==> src/rtl/pixel_timing_pkg.sv <==
// Shared raster timing constants and the wrap-counter next-value helper.
// Holds the 720p default timing and a 1080p alternate preset.
package pixel_timing_pkg;

  // 1280x720 @ 74.25 MHz (default preset)
  localparam int unsigned X_ACTIVE_720P  = 1280;
  localparam int unsigned X_TOTAL_720P   = 1650;
  localparam int unsigned Y_ACTIVE_720P  = 720;
  localparam int unsigned Y_TOTAL_720P   = 750;
  localparam int unsigned HS_START_720P  = 1390;
  localparam int unsigned HS_END_720P    = 1430;
  localparam int unsigned VS_START_720P  = 725;
  localparam int unsigned VS_END_720P    = 730;
  localparam bit          HS_POL_720P    = 1'b1;
  localparam bit          VS_POL_720P    = 1'b1;

  // 1920x1080 @ 148.5 MHz (alternate preset)
  localparam int unsigned X_ACTIVE_1080P = 1920;
  localparam int unsigned X_TOTAL_1080P  = 2200;
  localparam int unsigned Y_ACTIVE_1080P = 1080;
  localparam int unsigned Y_TOTAL_1080P  = 1125;
  localparam int unsigned HS_START_1080P = 2008;
  localparam int unsigned HS_END_1080P   = 2052;
  localparam int unsigned VS_START_1080P = 1084;
  localparam int unsigned VS_END_1080P   = 1089;
  localparam bit          HS_POL_1080P   = 1'b1;
  localparam bit          VS_POL_1080P   = 1'b1;

  // Next value of a 0..max_val counter. Wraps on >= so a counter can never
  // present an out-of-range value, even at non-power-of-2 totals.
  function automatic int unsigned wrap_next(input int unsigned cnt,
                                            input int unsigned max_val,
                                            input logic        clear,
                                            input logic        inc);
    if (clear) begin
      return 0;
    end
    if (inc) begin
      return (cnt >= max_val) ? 0 : cnt + 1;
    end
    return cnt;
  endfunction

endpackage

==> src/rtl/pixel_xy_counter_wrap_counter.sv <==
// wrap_counter: modulo-(MAX+1) counter with synchronous clear and step
// enable. atMax flags the last value so a cascaded counter can step on it.
module wrap_counter
  import pixel_timing_pkg::*;
#(
  parameter int unsigned MAX = 1,
  parameter int unsigned W   = (MAX < 1) ? 1 : $clog2(MAX + 1)
) (
  input  logic         clk,
  input  logic         reset,
  input  logic         clear,
  input  logic         inc,
  output logic [W-1:0] cnt,
  output logic         atMax
);

  logic [W-1:0] cnt_q;
  logic [W-1:0] cnt_d;

  // Next count: clear beats inc, wrap to zero after MAX.
  always_comb begin
    cnt_d = W'(wrap_next(32'(cnt_q), MAX, clear, inc));
  end

  // Count register with synchronous reset.
  always_ff @(posedge clk) begin
    if (reset) begin
      cnt_q <= '0;
    end else begin
      cnt_q <= cnt_d;
    end
  end

  assign cnt   = cnt_q;
  assign atMax = (32'(cnt_q) == MAX);

endmodule

==> src/rtl/pixel_xy_counter.sv <==
// pixel_xy_counter: raster (x,y) position generator with registered
// active-region and line/frame boundary flags.
// Optional hsync/vsync outputs are built when PIXEL_XY_SYNC_EN is defined.
module pixel_xy_counter
  import pixel_timing_pkg::*;
#(
  parameter int unsigned X_ACTIVE = X_ACTIVE_720P,
  parameter int unsigned X_TOTAL  = X_TOTAL_720P,
  parameter int unsigned Y_ACTIVE = Y_ACTIVE_720P,
  parameter int unsigned Y_TOTAL  = Y_TOTAL_720P,
  parameter int unsigned X_W      = $clog2(X_TOTAL),
  parameter int unsigned Y_W      = $clog2(Y_TOTAL)
`ifdef PIXEL_XY_SYNC_EN
  ,
  parameter int unsigned HS_START = HS_START_720P,
  parameter int unsigned HS_END   = HS_END_720P,
  parameter int unsigned VS_START = VS_START_720P,
  parameter int unsigned VS_END   = VS_END_720P,
  parameter bit          HS_POL   = HS_POL_720P,
  parameter bit          VS_POL   = VS_POL_720P
`endif
) (
  input  logic           clk,
  input  logic           reset,
  input  logic           pixelInc,
  input  logic           restart,
  output logic [X_W-1:0] x,
  output logic [Y_W-1:0] y,
  output logic           active,
  output logic           lineStart,
  output logic           lineEnd,
  output logic           frameStart,
  output logic           frameEnd
`ifdef PIXEL_XY_SYNC_EN
  ,
  output logic           hsync,
  output logic           vsync
`endif
);

  if (X_ACTIVE > X_TOTAL || Y_ACTIVE > Y_TOTAL || X_TOTAL < 2 || Y_TOTAL < 2) begin : g_param_err
    $error("pixel_xy_counter: need X_ACTIVE<=X_TOTAL, Y_ACTIVE<=Y_TOTAL, totals>=2");
  end

  logic           x_at_max;
  logic           y_at_max;
  logic           y_inc;
  logic [X_W-1:0] x_d;
  logic [Y_W-1:0] y_d;

  logic active_q;
  logic line_start_q;
  logic line_end_q;
  logic frame_start_q;
  logic frame_end_q;

  // y only steps on the pixel that closes a line.
  assign y_inc = pixelInc & x_at_max;

  wrap_counter #(.MAX(X_TOTAL - 1), .W(X_W)) u_x_cnt (
    .clk   (clk),
    .reset (reset),
    .clear (restart),
    .inc   (pixelInc),
    .cnt   (x),
    .atMax (x_at_max)
  );

  wrap_counter #(.MAX(Y_TOTAL - 1), .W(Y_W)) u_y_cnt (
    .clk   (clk),
    .reset (reset),
    .clear (restart),
    .inc   (y_inc),
    .cnt   (y),
    .atMax (y_at_max)
  );

  // Position the counters will present next cycle; flags decode this so
  // they are registered in lockstep with x/y rather than lagging a cycle.
  always_comb begin
    x_d = x;
    y_d = y;
    if (restart) begin
      x_d = '0;
      y_d = '0;
    end else if (pixelInc) begin
      x_d = x_at_max ? '0 : x + X_W'(1);
      if (x_at_max) begin
        y_d = y_at_max ? '0 : y + Y_W'(1);
      end
    end
  end

  // Boundary/active flag registers, aligned with the presented (x,y).
  always_ff @(posedge clk) begin
    if (reset) begin
      active_q      <= 1'b1;
      line_start_q  <= 1'b1;
      line_end_q    <= 1'b0;
      frame_start_q <= 1'b1;
      frame_end_q   <= 1'b0;
    end else begin
      active_q      <= (32'(x_d) < X_ACTIVE) && (32'(y_d) < Y_ACTIVE);
      line_start_q  <= (x_d == '0);
      line_end_q    <= (32'(x_d) == X_TOTAL - 1);
      frame_start_q <= (x_d == '0) && (y_d == '0);
      frame_end_q   <= (32'(x_d) == X_TOTAL - 1) && (32'(y_d) == Y_TOTAL - 1);
    end
  end

  assign active     = active_q;
  assign lineStart  = line_start_q;
  assign lineEnd    = line_end_q;
  assign frameStart = frame_start_q;
  assign frameEnd   = frame_end_q;

`ifdef PIXEL_XY_SYNC_EN
  logic hsync_q;
  logic vsync_q;

  // Sync pulse registers; idle at the inactive level after reset.
  always_ff @(posedge clk) begin
    if (reset) begin
      hsync_q <= ~HS_POL;
      vsync_q <= ~VS_POL;
    end else begin
      hsync_q <= ((32'(x_d) >= HS_START) && (32'(x_d) < HS_END)) ? HS_POL : ~HS_POL;
      vsync_q <= ((32'(y_d) >= VS_START) && (32'(y_d) < VS_END)) ? VS_POL : ~VS_POL;
    end
  end

  assign hsync = hsync_q;
  assign vsync = vsync_q;
`endif

endmodule

==> config.mk <==
export PLATFORM = asap7
export DESIGN_NAME = pixel_xy_counter
export DESIGN_NICKNAME = d
export VERILOG_FILES = /design/src/rtl/pixel_timing_pkg.sv /design/src/rtl/pixel_xy_counter_wrap_counter.sv /design/src/rtl/pixel_xy_counter.sv
export SDC_FILE = /design/constraint.sdc
export NUM_CORES = 1
export LEC_CHECK = 0
export BUFFER_PORTS_ARGS = -buffer_cell BUFx2_ASAP7_75t_R
export CAP_MARGIN = 10
export CORE_MARGIN = 1.5
export CORE_UTILIZATION = 47
export CORNER = WC
export CTS_CLUSTER_SIZE = 8
export DETAILED_ROUTE_END_ITERATION = 7
export HOLD_SLACK_MARGIN = 10.0
export MAX_ROUTING_LAYER = M5
export PLACE_DENSITY = 0.69
export REMOVE_ABC_BUFFERS = 1
export SLEW_MARGIN = 20
export SYNTH_ARGS = -nofsm -noshare
export SYNTH_HDL_FRONTEND = slang
export SYNTH_SLANG_ARGS = --single-unit
==> constraint.sdc <==
# times in ps, capacitances in fF
create_clock -name clk -period 880 [get_ports clk]
set_input_delay 44 -clock clk [delete_from_list [all_inputs] [get_ports clk]]
set_output_delay 44 -clock clk [all_outputs]
set_load 2 [all_outputs]
==> flow_summary.toml, run 1 <==
[run_status]
status = "finished, final reports clean"

[finish]
drive_above_1_share_pct = 37.0
final_cell_count_no_fill = 339
diodes = 0
nNetsFinal = 286
syn2layout_area_growth_pct = 8.09

[global_route]
grt_max_degree = 15
grt_first_pass_wirelength_um = 1000
grt_usage_pct = 7.98
grt-ovfl-total = 0
grt_pass1_vias = 2123

[sta]
period_minus_slack_ps = 578
hold_viol = 0
relSlewSlack_pct = 51.0
worst_pin_slew_ps = 157
fin_setup_tns_ps = 0
grt_setup_unrepaired = "no"
drv_slew = 0
fmax_ghz = 1.73
setup_viol = 0
min_period_over_period_pct = 65.7
finalClockSkew_ps = 7.32

[synth]
synth-main-ff-cell = "DFFHQNx1"
yosys.cell_types.count = 35
synth_top_cell_area_share_pct = 25.0
syn_inst = 263
syn_area_um2 = 30.3
ys_seq_area_share_pct = 25.0
synth_most_common_cell = "INVx1"
synth_area_leaders = "DFFHQNx1, OA21x2, NOR2x1"
syn_avg_cell_area_um2 = 0.115
ys_ff_latch = 26
synthTopCellsByCount = "INVx1, NOR2x1, DFFHQNx1, OA21x2, AO21x1"
async_reset_ff_share_pct = 0
synth_top_area_cell = "DFFHQNx1"
yosysWarningCount = 1

[placed_design]
place.gp.congestion = 0.631
dp.cells = 334
io_buffer_count = 29
place_hpwl_um = 481

[clock_tree]
cts_buffer_depth = 2
ctsHoldBuffers = 1
htree_levels = 1
cts.repair.resized = 0
clk_latency_ps = 76
cts_inserted_buffers = 3
cts_tree = "done"
cts_sinks = 26
postCtsSetupRepairBufs = 0
clk_pin_slew_worst_paths_ps = 70
root_buffer = "BUFx2"

[critical_path]
end_kind = "register"
path_cells = "OR3x1 > OR5x2 > NOR2x1 > XNOR2x2 > OR4x1 > AOI211x1 > AND5x1"
r2r_end = "frameEnd"
worstPathRequired_ps = 936
cp_slowest_cell = "DFFHQNx1"
r2r_cells = 7
r2r_slack_ps = 302
start_kind = "register"
cp_data_arrival_time_ps = 634
slowest_delay_ps = 135
r2r_start = "u_x_cnt.cnt[5]"
path_max_fanout = 8
crit_type = "reg2reg"

[min_path]
min_path_cells = 3
holdCritStartpoint = "restart"
hp-class = "in2reg"
holdPathEnd = "frameEnd"

[detailed_routing]
wl_m3_um = 276
wl_m2_um = 260
drt_iter0_markers = 39
firstDrtPassIters = 4
postRouteAntennaNets = 0
routed_via_density = 6.72
wl_m4_um = 43
route.detailed.drc = 0
wl_per_cell_um = 1.78
vias = 2278
finalWirelength_um = 605

[power]
p_leak_uw = 0.458
ir_drop_uv = 580
p_int_uw = 33.3
p_seq_share_pct = 62.4
p_sw_share_pct = 24.4
switching_power_uw = 10.9
power_density_nw_per_um2 = 1370
power_frac_clock_pct = 28.7
pwr-share-comb_pct = 8.9

[floorplanning]
initial_core_util_pct = 48.4
rows = 29
die-area_um2 = 122
ios = 30
core_area_um2 = 62.6
fp.dieH_um = 11.0
die_w_um = 11.0

[run]
drv_cap = 0
-- logic make-up (layout without fill, tap and decap cells) --
logic type	count (synthesis)	in the layout	synth area share, %
XOR/XNOR	8	8	4.23
buffers and inverters	48	66	10.7
AND/OR/NAND/NOR	115	115	36.6
AO/OA/AOI/OAI	66	66	23.4
flip-flops	26	26	25.0
-- how the worst max path moves through the flow --
stage | from | endpoint | slack, ps | depth (start not counted)
6_report | u_x_cnt.cnt[5] | frameEnd | 302 | 7
5_1_grt | u_x_cnt.cnt[5] | frameEnd | 293 | 7
4_1_cts | u_x_cnt.cnt[5] | frameEnd | 306 | 7
3_5_place_dp | u_x_cnt.cnt[5] | frameEnd | 316 | 7
3_3_place_gp | u_x_cnt.cnt[5] | frameEnd | 320 | 7
2_1_floorplan | u_x_cnt.cnt[5] | frameEnd | 337 | 7
-- cell type report --
cell class	count	area (um2)
flip-flops and latches	26	7.58
multi-input cells	189	19.5
fillers	358	29.8
repair buffers	30	2.19
well taps	58	1.69
inverters	32	1.49
clock buffers	4	0.335
-- layer usage --
metal	share of wire (%)	up-vias	global-route usage [%]
M6	0	0	-
M7	0	-	-
M5	4.0	0	2.13
M2	43	1198	15.0
M1	-	948	-
M3	46	113	11.4
M4	7.1	19	1.37
-- layout by cell type, fill, tap and decap left out, types with 2 or more instances in the layout --
cell       n
NAND2x1    8
INVx1     30
AND5x1     4
AOI21x1    8
OR4x1      8
OAI21x1    4
AND3x1    12
AND4x1     6
OR5x2      3
NOR2x1    27
OR5x1      3
AND2x2    16
NAND3x1    2
OA21x2    26
OR2x2      6
OR3x1     14
BUFx2     33
DFFHQNx1  26
AO21x1    18
NOR3x1     4
OA211x2    4
XNOR2x2    7
-- registers in the layout, indices dropped and copies added (netlist names) --
register,flops
u_x_cnt.cnt,11
u_y_cnt.cnt,10
active,1
frameEnd,1
frameStart,1
lineEnd,1
lineStart,1
-- power groups by stage --
stage / Clock, uW / Sequential [uW] / Combinational, uW
final: 12.8 / 27.9 / 3.97
after global routing: 14.0 / 28.0 / 4.17
after CTS: 13.2 / 27.9 / 4.00
after detailed placement: 0 / 29.1 / 3.93
after global placement: 0 / 29.1 / 3.96
after floorplan: 0 / 29.0 / 2.72
-- critical path: cells and delay by family, from the launching register on --
family / cells / cell delay [ps]
AO/OA/AOI/OAI: 1 / 23
XOR/XNOR: 1 / 62
AND/OR/NAND/NOR: 5 / 337
flip-flops: 1 / 135
-- per-stage QoR --
step,utilization [%],total power (uW),worst slack [ps],instance area [um2],hold WS [ps]
final,52.3,44.7,302,32.7,35.1
after CTS,52.3,45.1,306,32.7,30.9
after floorplan,-,31.8,337,28.5,67.3
after global routing,52.3,46.2,293,32.7,30.3
after detailed placement,51.7,33.0,316,32.3,104
after global placement,51.7,33.0,320,32.3,104
Note: power is estimated with default switching activity, not from simulation.
==> run 2, diff against run 1 <==
--- a/config.mk
+++ b/config.mk
@@ -5,6 +5,7 @@
 export SDC_FILE = /design/constraint.sdc
 export NUM_CORES = 1
 export LEC_CHECK = 0
+export ABC_AREA = 1
 export BUFFER_PORTS_ARGS = -buffer_cell BUFx2_ASAP7_75t_R
 export CAP_MARGIN = 10
 export CORE_MARGIN = 1.5
@@ -14,7 +15,7 @@
 export DETAILED_ROUTE_END_ITERATION = 7
 export HOLD_SLACK_MARGIN = 10.0
 export MAX_ROUTING_LAYER = M5
-export PLACE_DENSITY = 0.69
+export PLACE_DENSITY = 0.68
 export REMOVE_ABC_BUFFERS = 1
 export SLEW_MARGIN = 20
 export SYNTH_ARGS = -nofsm -noshare
==> constraint.sdc (replaced) <==
# times in ps, capacitances in fF
create_clock -name clk -period 560 [get_ports clk]
set_input_delay 28 -clock clk [delete_from_list [all_inputs] [get_ports clk]]
set_output_delay 28 -clock clk [all_outputs]
set_load 2 [all_outputs]
==> flow_summary.toml, run 2 <==
[run_status]
status = "finished, final reports clean"

[floorplanning]
die_w_um = 12.0
ios = 30
fp.dieH_um = 12.0
initial_core_util_pct = 49.1
die-area_um2 = 143
core_area_um2 = 77.0
rows = 32

[global_route]
grt-ovfl-total = 0
grt_max_degree = 15
grt_first_pass_wirelength_um = 1170
grt_usage_pct = 7.88
grt_pass1_vias = 2433

[power]
power_density_nw_per_um2 = 1760
p_leak_uw = 0.545
ir_drop_uv = 712
power_uw = 72.4

[detailed_routing]
finalWirelength_um = 706
wl_per_cell_um = 1.73
vias = 2493
wl_m3_um = 334
route.detailed.drc = 0
firstDrtPassIters = 2
wl_m4_um = 48
drt_iter0_markers = 28
wl_m2_um = 301
postRouteAntennaNets = 0
routed_via_density = 6.13

[clock_tree]
clk_latency_ps = 79
cts_inserted_buffers = 3
root_buffer = "BUFx2"
htree_levels = 1
cts_tree = "done"
cts_sinks = 26
cts_buffer_depth = 2
clk_pin_slew_worst_paths_ps = 77
postCtsSetupRepairBufs = 0

[placed_design]
io_buffer_count = 29
place_hpwl_um = 589
place.gp.congestion = 0.587

[synth]
yosysWarningCount = 1
synth_top_cell_area_share_pct = 20.0
ys_ff_latch = 26
ys_seq_area_share_pct = 20.0
syn_avg_cell_area_um2 = 0.119
synth_top_area_cell = "DFFHQNx1"
yosys.cell_types.count = 32
syn_inst = 317
synthTopCellsByCount = "NAND2x1, INVx1, NOR2x1"
synth_most_common_cell = "NAND2x1"
synth-main-ff-cell = "DFFHQNx1"
async_reset_ff_share_pct = 0
syn_area_um2 = 37.8
synth_area_leaders = "DFFHQNx1, NAND2x1, NOR2x1"

[critical_path]
crit_cells = 10
path_max_fanout = 7
crit_type = "reg2reg"
worstPathBufferInverterCount = 0
cp_data_arrival_time_ps = 559
crit_end = "active"
worstPathRequired_ps = 620
cp_slowest_cell = "DFFHQNx1"
start_kind = "register"
r2r_slack_ps = 61
r2r_start = "u_x_cnt.cnt[0]"
path_cells = "NOR2x2 > NAND2x1 > NOR3x1 > NAND2x1 > NAND2x1 > NAND2x1 > AOI21x1 > NAND2x1 > AOI21x1 > OAI21x1"
cp-startpoint = "u_x_cnt.cnt[0]"
end_kind = "register"
r2r_end = "active"
cpMostUsedCell = "NAND2x1"
path_delay_family = "simple AND/OR/NAND/NOR gates"
r2r_cells = 10
slowest_delay_ps = 158

[sta]
finalClockSkew_ps = 8.93
fin_setup_tns_ps = 0
grt_setup_unrepaired = "no"
drv_slew = 0
hold_viol = 0
fmax_ghz = 2.00
relSlewSlack_pct = 48.3
worst_pin_slew_ps = 165
setup_viol = 0
period_minus_slack_ps = 499
min_period_over_period_pct = 89.2

[run]
drv_cap = 0

[finish]
drive_above_1_share_pct = 33.8
multi_input_area_um2 = 26.2
diodes = 0
syn2layout_area_growth_pct = 8.71
largest_reg_flops = 11
seqCellArea_um2 = 7.58
n_fill_cell = 452
nNetsFinal = 348
layout_commonest_cell = "NAND2x1"
final_cell_mix = "NAND2x1, INVx1, BUFx2"

[min_path]
hp-class = "in2reg"
-- run 2: changes by cell type after synthesis, moves of 10 or more --
cell,change
NAND2x1,+33
OA21x2,-22
OAI21x1,+16
AOI21x1,+14
XOR2x2,+13
NOR2x2,+11
NAND3x1,+10
-- run 2: cell type report --
class	instances	area share, %
multi-input cells	227	63.8
flip-flops and latches	26	18.4
inverters	51	6.24
repair buffers	35	6.21
well taps	64	4.54
clock buffers	4	0.816
-- run 2: how the worst min path moves through the flow --
stage                     slack (ps)  cells after the start  startpoint             end
after floorplan                   40                      2       reset          active
after global placement            72                      3       reset          active
after detailed placement          72                      3       reset          active
after CTS                         21                      3    pixelInc  u_x_cnt.cnt[2]
after global routing              18                      3    pixelInc  u_x_cnt.cnt[3]
final                             23                      5     restart          active
-- run 2: cells by family after synthesis --
logic type	count (synthesis)	share of synthesized area, %
and+or+nand+nor	150	44.4
AOI/OAI and AO/OA	63	18.9
xor gates and xnor gates	14	5.94
buffers and inverters	64	10.6
DFF	26	20.0
-- run 2: report_power, final --
group	leakage (uW)	total [uW]	internal, uW	switching, uW
logic	0.472	7.34	2.23	4.64
registers	0.0677	44.0	43.4	0.527
clock network	0.00471	21.0	6.89	14.1
-- run 2: timing repair --
action	CTS	global route
gates resized for setup	0	0
hold buffers	2	0
hold endpoints to repair	2	0
-- run 2: worst register-to-register path, stage by stage (launching register included) --
cell,delay [ps]
DFFHQNx1,158
NOR2x2,54
NAND2x1,30
NOR3x1,45
NAND2x1,50
NAND2x1,23
NAND2x1,30
AOI21x1,31
NAND2x1,24
AOI21x1,17
OAI21x1,20
-- run 2: routing by layer --
layer	GRT usage [%]	vias up	part of all wire [%]
M1	-	1038	-
M2	14.9	1342	43
M3	11.7	94	47
M4	0.978	19	6.8
M5	1.84	0	3.0
M6	-	0	0
M7	-	-	0
-- run 2: stage by stage --
stage	cells	utilization, %	setup slack, ps	instance area (um2)	hold slack, ps
floorplan	304	-	95.8	36.4	40.2
global placement	401	52.8	70.7	40.6	72.4
detailed placement	401	52.8	67.3	40.6	71.9
CTS	407	53.4	58.6	41.1	20.8
global route	407	53.4	35.6	41.1	18.3
finish	407	53.4	60.7	41.1	23.0
